===== src/rtl/seq_comparator.sv =====
// Digit-serial magnitude comparator: walks two WIDTH-bit operands MSB-first,
// DIGIT bits per clock, and reports a registered, one-hot G/E/L with a done pulse.
module seq_comparator #(
  parameter int WIDTH      = 8,
  parameter int DIGIT      = 2,
  parameter int EARLY_EXIT = 1
) (
  input  logic             clk,
  input  logic             rst_n,
  input  logic             start,
  input  logic [WIDTH-1:0] A,
  input  logic [WIDTH-1:0] B,
  input  logic             signed_mode,
  output logic             busy,
  output logic             done,
  output logic             G,
  output logic             E,
  output logic             L
);

  localparam int NUM_DIGITS = WIDTH / DIGIT;
  localparam int IDXW       = (NUM_DIGITS > 1) ? $clog2(NUM_DIGITS) : 1;

  typedef enum logic {IDLE, RUN} state_t;

  state_t            state_q;
  logic [WIDTH-1:0]  aOp_q, bOp_q;
  logic [IDXW-1:0]   idx_q;
  logic              haveVerdict_q;
  logic              verdictGt_q;

  logic [WIDTH-1:0]  aIn, bIn;
  logic [DIGIT-1:0]  digA, digB;
  logic              digitsDiffer, digitGt, lastDigit;

  // Flipping both sign bits maps two's-complement order onto unsigned order.
  always_comb begin
    aIn = A;
    bIn = B;
    aIn[WIDTH-1] = A[WIDTH-1] ^ signed_mode;
    bIn[WIDTH-1] = B[WIDTH-1] ^ signed_mode;
  end

  always_comb begin
    digA         = aOp_q[int'(idx_q) * DIGIT +: DIGIT];
    digB         = bOp_q[int'(idx_q) * DIGIT +: DIGIT];
    digitsDiffer = (digA != digB);
    digitGt      = (digA > digB);
    lastDigit    = (idx_q == '0);
  end

  always_ff @(posedge clk) begin
    if (!rst_n) begin
      state_q       <= IDLE;
      aOp_q         <= '0;
      bOp_q         <= '0;
      idx_q         <= '0;
      haveVerdict_q <= 1'b0;
      verdictGt_q   <= 1'b0;
      busy          <= 1'b0;
      done          <= 1'b0;
      G             <= 1'b0;
      E             <= 1'b0;
      L             <= 1'b0;
    end else begin
      done <= 1'b0;
      case (state_q)
        IDLE: begin
          if (start) begin
            aOp_q         <= aIn;
            bOp_q         <= bIn;
            idx_q         <= IDXW'(NUM_DIGITS - 1);
            haveVerdict_q <= 1'b0;
            verdictGt_q   <= 1'b0;
            G             <= 1'b0;
            E             <= 1'b0;
            L             <= 1'b0;
            busy          <= 1'b1;
            state_q       <= RUN;
          end
        end
        RUN: begin
          if ((EARLY_EXIT != 0) && digitsDiffer) begin
            G       <= digitGt;
            L       <= !digitGt;
            done    <= 1'b1;
            busy    <= 1'b0;
            state_q <= IDLE;
          end else if (lastDigit) begin
            // In constant-latency mode the earliest differing digit decides.
            if (haveVerdict_q) begin
              G <= verdictGt_q;
              L <= !verdictGt_q;
            end else if (digitsDiffer) begin
              G <= digitGt;
              L <= !digitGt;
            end else begin
              E <= 1'b1;
            end
            done    <= 1'b1;
            busy    <= 1'b0;
            state_q <= IDLE;
          end else begin
            if (digitsDiffer && !haveVerdict_q) begin
              haveVerdict_q <= 1'b1;
              verdictGt_q   <= digitGt;
            end
            idx_q <= idx_q - IDXW'(1);
          end
        end
        default: state_q <= IDLE;
      endcase
    end
  end

endmodule

===== config.mk =====
export PLATFORM = asap7
export DESIGN_NAME = seq_comparator
export DESIGN_NICKNAME = d
export VERILOG_FILES = /design/src/rtl/seq_comparator.sv
export SDC_FILE = /design/constraint.sdc
export NUM_CORES = 1
export LEC_CHECK = 0
export BUFFER_PORTS_ARGS = -buffer_cell BUFx4_ASAP7_75t_R
export CAP_MARGIN = 20
export CORE_UTILIZATION = 50
export CORNER = WC
export CTS_BUF_LIST = BUFx4_ASAP7_75t_R BUFx8_ASAP7_75t_R
export CTS_CLUSTER_SIZE = 30
export DETAILED_ROUTE_END_ITERATION = 16
export PLACE_DENSITY = 0.84
export SYNTH_ARGS = -nofsm -noshare
export SYNTH_HDL_FRONTEND = slang
export SYNTH_SLANG_ARGS = --single-unit

===== constraint.sdc =====
# times in ps, capacitances in fF
create_clock -name clk -period 435 [get_ports clk]
set_clock_uncertainty 5 [all_clocks]
set_input_delay 21.75 -clock clk [delete_from_list [all_inputs] [get_ports clk]]
set_output_delay 21.75 -clock clk [all_outputs]
set_load 1 [all_outputs]

# == Word level (Yosys, flattened, before mapping) ==
# Index checks and enable logic that the tools add are counted.
# totals
ff_bits,26
# op_classes
addsub,1
n_lt_le_gt_ge,1
n_eq_ne,9
shift,2
n_mux,35
bitwise,3
reduce_logical,12
# op_table
op,count
$mux 1,24
$shiftx 8x4->2,2
$pmux 1 s2,7
$ne 2x2->1 const B,4
$reduce_and 4->1,2
$mux 2,3
$ne 3x1->1 const B,2
$reduce_and 2->1,3
$reduce_and 3->1,2
$ne 2x1->1 const B,2
$pmux 2 s2,1
$logic_not 1->1,3
$gt 2x2->1,1
$logic_not 2->1,1
$ne 2x2->1,1
$sub 2x1->2 const B,1
$xor 1x1->1,2
$logic_and 1x1->1,1
$not 1->1,1

# == Longest topological paths before layout ==
# depth
ltp_word,7
depth_mapped,8

# == Worst setup path before layout ==
# No wires, ideal clock.
# synth_path
path_kind,register -> register
start,register idx_q[0]
end,register state_q
arrival_ps,437.7
path_slack_ps,-34.6
stages_incl_launch_ff,9
synth_period_minus_slack_ps,469.6
cell_sequence,DFFHQNx1 > BUFx12f > BUFx12f > OA211x2 > OR4x1 > AOI211x1 > AO21x1 > OA211x2 > BUFx6f
# synth_between
elab_chain_len,4
elab_cells_between_ends,7
classes_between,1 x eq/ne; 2 x shift; 3 x mux; 1 x reduce/logical
# synth_rtl
element,line_no,source
start: declaration,28,logic [IDXW-1:0] idx_q;
start signal: assignment,72,idx_q <= IDXW'(NUM_DIGITS - 1);
start signal: assignment,108,idx_q <= idx_q - IDXW'(1);
"$shiftx 8x4->2, or another cell as far along",45,digA = aOp_q[int'(idx_q) * DIGIT +: DIGIT];
$ne 2x2->1 or $mux 1 (tied branches),"47, 89",
$mux 1 *,83,if ((EARLY_EXIT != 0) && digitsDiffer) begin
$pmux 1 s2 *,67,case (state_q)
end signal: assignment,54,state_q <= IDLE;
end signal: assignment,79,state_q <= RUN;
end signal: assignment,88,state_q <= IDLE;
end: declaration,26,state_t state_q;
# Mark *: on every way between the ends. The rest lies on a longest branch, timed or not.
# A chain may end at the register's enable or synchronous reset.

# == Worst setup path after layout ==
# layout_path
start,register idx_q[0]
end,register idx_q[0]
# layout_between
elab_chain_len,4
elab_cells_between_ends,11
classes_between,1 x add/sub; 3 x eq/ne; 2 x shift; 3 x mux; 2 x reduce/logical
# layout_rtl
element,line_no
"$shiftx 8x4->2, or another cell as far along",45
$ne 2x2->1 or $mux 2 (tied branches),"47, 89"
$ne 2x2->1 (no line) or $mux 2 (tied branches),n/a
$reduce_and 3->1 (no line) or $pmux 2 s2 (tied branches),n/a
# Parallel ways exist; a longest one is shown, timed or not. The select of a mux whose other input is x is not followed.

==> load_flow_metrics.sql <==
INSERT INTO impl_metrics (metric_group, metric, value, unit) VALUES
('placed_design', 'gp_congestion', '0.459', ''),
('cells_and_area', 'antenna_cells_inserted', '0', ''),
('global_route', 'maximum_number_of_pins_on_one_net_before_global_route_repair', '27', ''),
('floorplanning', 'die_width', '8.40', 'µm'),
('timing', 'setup_violations_final', '3', ''),
('drt', 'drcViolationCount', '0', ''),
('synth', 'synth_comb_area_leader', 'compound AO/OA/AOI/OAI gates', ''),
('timing', 'finalHoldViolCount', '0', ''),
('floorplanning', 'die_h', '8.40', 'µm'),
('hold_path', 'worstHoldEndpoint', 'state_q', ''),
('synth', 'synth_compound_area_share', '26.7', '%'),
('synth', 'syn_inst', '159', ''),
('drt', 'dr_wl_m4', '20', 'µm'),
('placed_design', 'place.port_buffers', '24', ''),
('critical_path', 'worst_setup_path_start_kind', 'register', ''),
('power_and_ir_drop', 'max-vdd-ir-drop', '0.00253', 'V'),
('timing', 'setup_ws', '-11.7', 'ps'),
('power_and_ir_drop', 'internal_power', '0.103', 'mW'),
('synth', 'synth.yosys.seq_area_share', '37.0', '%'),
('critical_path', 'reg2reg_from', 'idx_q[0]', ''),
('critical_path', 'worst_setup_path_startpoint', 'idx_q[0]', ''),
('flow_run', 'max_cap_viol_count', '0', ''),
('floorplanning', 'io_pins', '25', ''),
('timing', 'post-route-period-util', '103', '%'),
('synth', 'post_synthesis_instance_area', '20.5', 'µm²'),
('synth', 'post_synthesis_adder_cell_area_fraction', '0.640', '%'),
('synth', 'synth_xor_area_share', '1.56', '%'),
('critical_path', 'worst_ep_arrival_time', '503', 'ps'),
('cells_and_area', 'synthToLayoutAreaGrowth', '19.8', '%'),
('synth', 'ys_seq_elements', '26', ''),
('hold_path', 'worstHoldStart', 'start', ''),
('power_and_ir_drop', 'leak_pwr', '289', 'nW'),
('critical_path', 'worst-r2r-setup-slack', '-12', 'ps'),
('clock_network', 'clock_sinks', '26', ''),
('critical_path', 'worst_r2r_endpoint', 'idx_q[0]', ''),
('status', 'run_status', 'finished with violations', ''),
('placed_design', 'place.detailed.hpwl', '238', 'µm'),
('synth', 'mapped_avg_cell_area', '0.129', 'µm²'),
('placed_design', 'dpl-instance-area', '22.8', 'µm²'),
('critical_path', 'endpoint_kind', 'register', ''),
('drt', 'length_of_the_first_detailed_routing_pass_in_iterations', '2', ''),
('critical_path', 'worstRegToRegCells', '8', ''),
('floorplanning', 'placementRows', '23', ''),
('cells_and_area', 'final_cell_mix', '27 x OA211x2_ASAP7_75t_R, 27 x BUFx4_ASAP7_75t_R, 26 x DFFHQNx1_ASAP7_75t_R', ''),
('timing', 'finalMaxSlewViolations', '0', ''),
('timing', 'max_freq', '2240', 'MHz'),
('critical_path', 'critPathMaxFanout', '8', ''),
('critical_path', 'crit_type', 'register to register', ''),
('timing', 'worst_slew_pin_slew', '117', 'ps'),
('global_route', 'grt_pass1_wl', '550', 'µm'),
('cells_and_area', 'post-route-cell-area', '24.6', 'µm²'),
('timing', 'headroom_to_the_max_slew_limit', '63.5', '%'),
('drt', 'vias_per_cell', '5.64', ''),
('clock_network', 'clk_root_buffer_cell', 'BUFx4_ASAP7_75t_R', ''),
('cells_and_area', 'final_nets', '211', ''),
('drt', 'detailroute.wirelength.m3', '159', 'µm'),
('power_and_ir_drop', 'share_clk_of_total_power', '17.3', '%'),
('status', 'violations_in_the_final_reports', 'negative setup slack', ''),
('power_and_ir_drop', 'total_switching_power', '0.0416', 'mW'),
('clock_network', 'tritoncts', 'done', ''),
('timing', 'unrepaired_setup_endpoints_after_global_routing', 'yes', ''),
('hold_path', 'timing.hold.worst.class', 'input pin to register', ''),
('drt', 'm2Wirelength', '116', 'µm'),
('power_and_ir_drop', 'power-per-cell-area', '5880', 'mW/mm²'),
('drt', 'detail-route-antenna-nets', '0', ''),
('clock_network', 'cts.path.max_buffers', '2', ''),
('critical_path', 'worst_ep_required_time', '491', 'ps'),
('power_and_ir_drop', 'p_comb_share', '36.6', '%'),
('global_route', 'grt-ovfl-total', '0', ''),
('cells_and_area', 'drive_gt1_share', '52.9', '%'),
('synth', 'synth_simple_gate_area_share', '18.1', '%');
==> sequential cells by signal, indices dropped and copies added, names as in the netlist <==
signal / flops
idx_q: 2
L: 1
verdictGt_q: 1
bOp_q: 8
haveVerdict_q: 1
done: 1
busy: 1
aOp_q: 8
G: 1
E: 1
state_q: 1
==> worst max-delay path: stages, from the launching register on <==
cell                  delay [ps]
DFFHQNx1_ASAP7_75t_R          97
BUFx6f_ASAP7_75t_R            42
NAND2x1_ASAP7_75t_R           14
OA211x2_ASAP7_75t_R           60
OR4x1_ASAP7_75t_R             63
AOI211x1_ASAP7_75t_R          28
BUFx6f_ASAP7_75t_R            34
AND4x1_ASAP7_75t_R            51
OA21x2_ASAP7_75t_R            35
==> what timing repair did <==
item / CTS / global route
resized for setup: 2 / 1
pin swaps: 8 / 0
setup buffers: 1 / 1
hold endpoints to repair: 15 / 0
endpoints found under the setup margin: 6 / 8
hold buffers: 15 / 0
cloned: 1 / 0
==> worst max path at each step <==
| stage | to | slack, ps | cells past startpoint |
|---|---|---|---|
| final | idx_q[0] | -12 | 8 |
| after global routing | idx_q[0] | -24 | 8 |
| after CTS | idx_q[0] | -8 | 8 |
| after detailed placement | idx_q[0] | -18 | 7 |
| after global placement | idx_q[0] | -8 | 7 |
| after floorplan | state_q | -34 | 8 |
==> logic make-up after synthesis <==
kind of cell               count (synthesis)
buffers and inverters                     45
AOI/OAI and AO/OA                         43
and+or+nand+nor                           42
DFF                                       26
xor gates and xnor gates                   2
adders and majority gates                  1
==> power groups by stage <==
stage | clock, mW | sequential [mW] | combinational, mW
2_1_floorplan | 0 | 0.0677 | 0.0429
3_3_place_gp | 0 | 0.0685 | 0.0461
3_5_place_dp | 0 | 0.0686 | 0.0470
4_1_cts | 0.0253 | 0.0666 | 0.0521
5_1_grt | 0.0270 | 0.0669 | 0.0556
6_report | 0.0250 | 0.0665 | 0.0528
==> Yosys cell counts <==
master | number | area, µm²
OAI22x1_ASAP7_75t_R | 1 | 0.146
OA21x2_ASAP7_75t_R | 2 | 0.204
BUFx6f_ASAP7_75t_R | 2 | 0.292
OR3x1_ASAP7_75t_R | 1 | 0.0875
DFFHQNx1_ASAP7_75t_R | 26 | 7.58
AO211x2_ASAP7_75t_R | 2 | 0.467
MAJx2_ASAP7_75t_R | 1 | 0.131
NOR2x1_ASAP7_75t_R | 2 | 0.175
NAND2x1_ASAP7_75t_R | 25 | 2.19
OR2x2_ASAP7_75t_R | 1 | 0.0875
BUFx12f_ASAP7_75t_R | 2 | 0.525
AO32x1_ASAP7_75t_R | 1 | 0.117
OA211x2_ASAP7_75t_R | 27 | 3.15
AO21x1_ASAP7_75t_R | 2 | 0.175
BUFx2_ASAP7_75t_R | 23 | 1.68
XOR2x2_ASAP7_75t_R | 2 | 0.321
INVx1_ASAP7_75t_R | 18 | 0.787
AND4x1_ASAP7_75t_R | 1 | 0.102
AND3x1_ASAP7_75t_R | 4 | 0.350
OR4x1_ASAP7_75t_R | 1 | 0.102
AOI211x1_ASAP7_75t_R | 3 | 0.525
OAI21x1_ASAP7_75t_R | 4 | 0.467
AO31x2_ASAP7_75t_R | 1 | 0.233
AND2x2_ASAP7_75t_R | 7 | 0.612
==> metal layers <==
metal | up-vias | track usage [%] | part of all wire [%]
M4 | 17 | 2.40 | 6.4
M1 | 581 | - | -
M6 | 0 | 0 | 0
M7 | - | 0 | 0
M5 | 0 | 2.46 | 5.1
M3 | 43 | 13.4 | 51
M2 | 685 | 11.4 | 37
==> final cells by class <==
| cell class | instances | area (µm²) |
|---|---|---|
| multi-input combinational | 88 | 9.70 |
| timing repair buffer | 54 | 4.84 |
| inverter | 18 | 0.787 |
| fill | 199 | 15.0 |
| sequential | 26 | 7.58 |
| tap | 46 | 1.34 |
| clock buffer | 3 | 0.306 |
==> stage by stage <==
stage	hold WS [ps]	setup slack, ps	instances	utilization, %	TNS (ps)
floorplan	56.9	-34.0	159	-	-74.8
global placement	84.3	-7.95	214	57.6	-18.3
detailed placement	84.5	-17.9	214	57.6	-62.2
CTS	1.91	-8.41	234	61.8	-16.4
global route	0.932	-23.8	235	62.0	-95.3
finish	2.21	-11.7	235	62.0	-20.4
No activity file was read; power rests on OpenSTA's default activity.
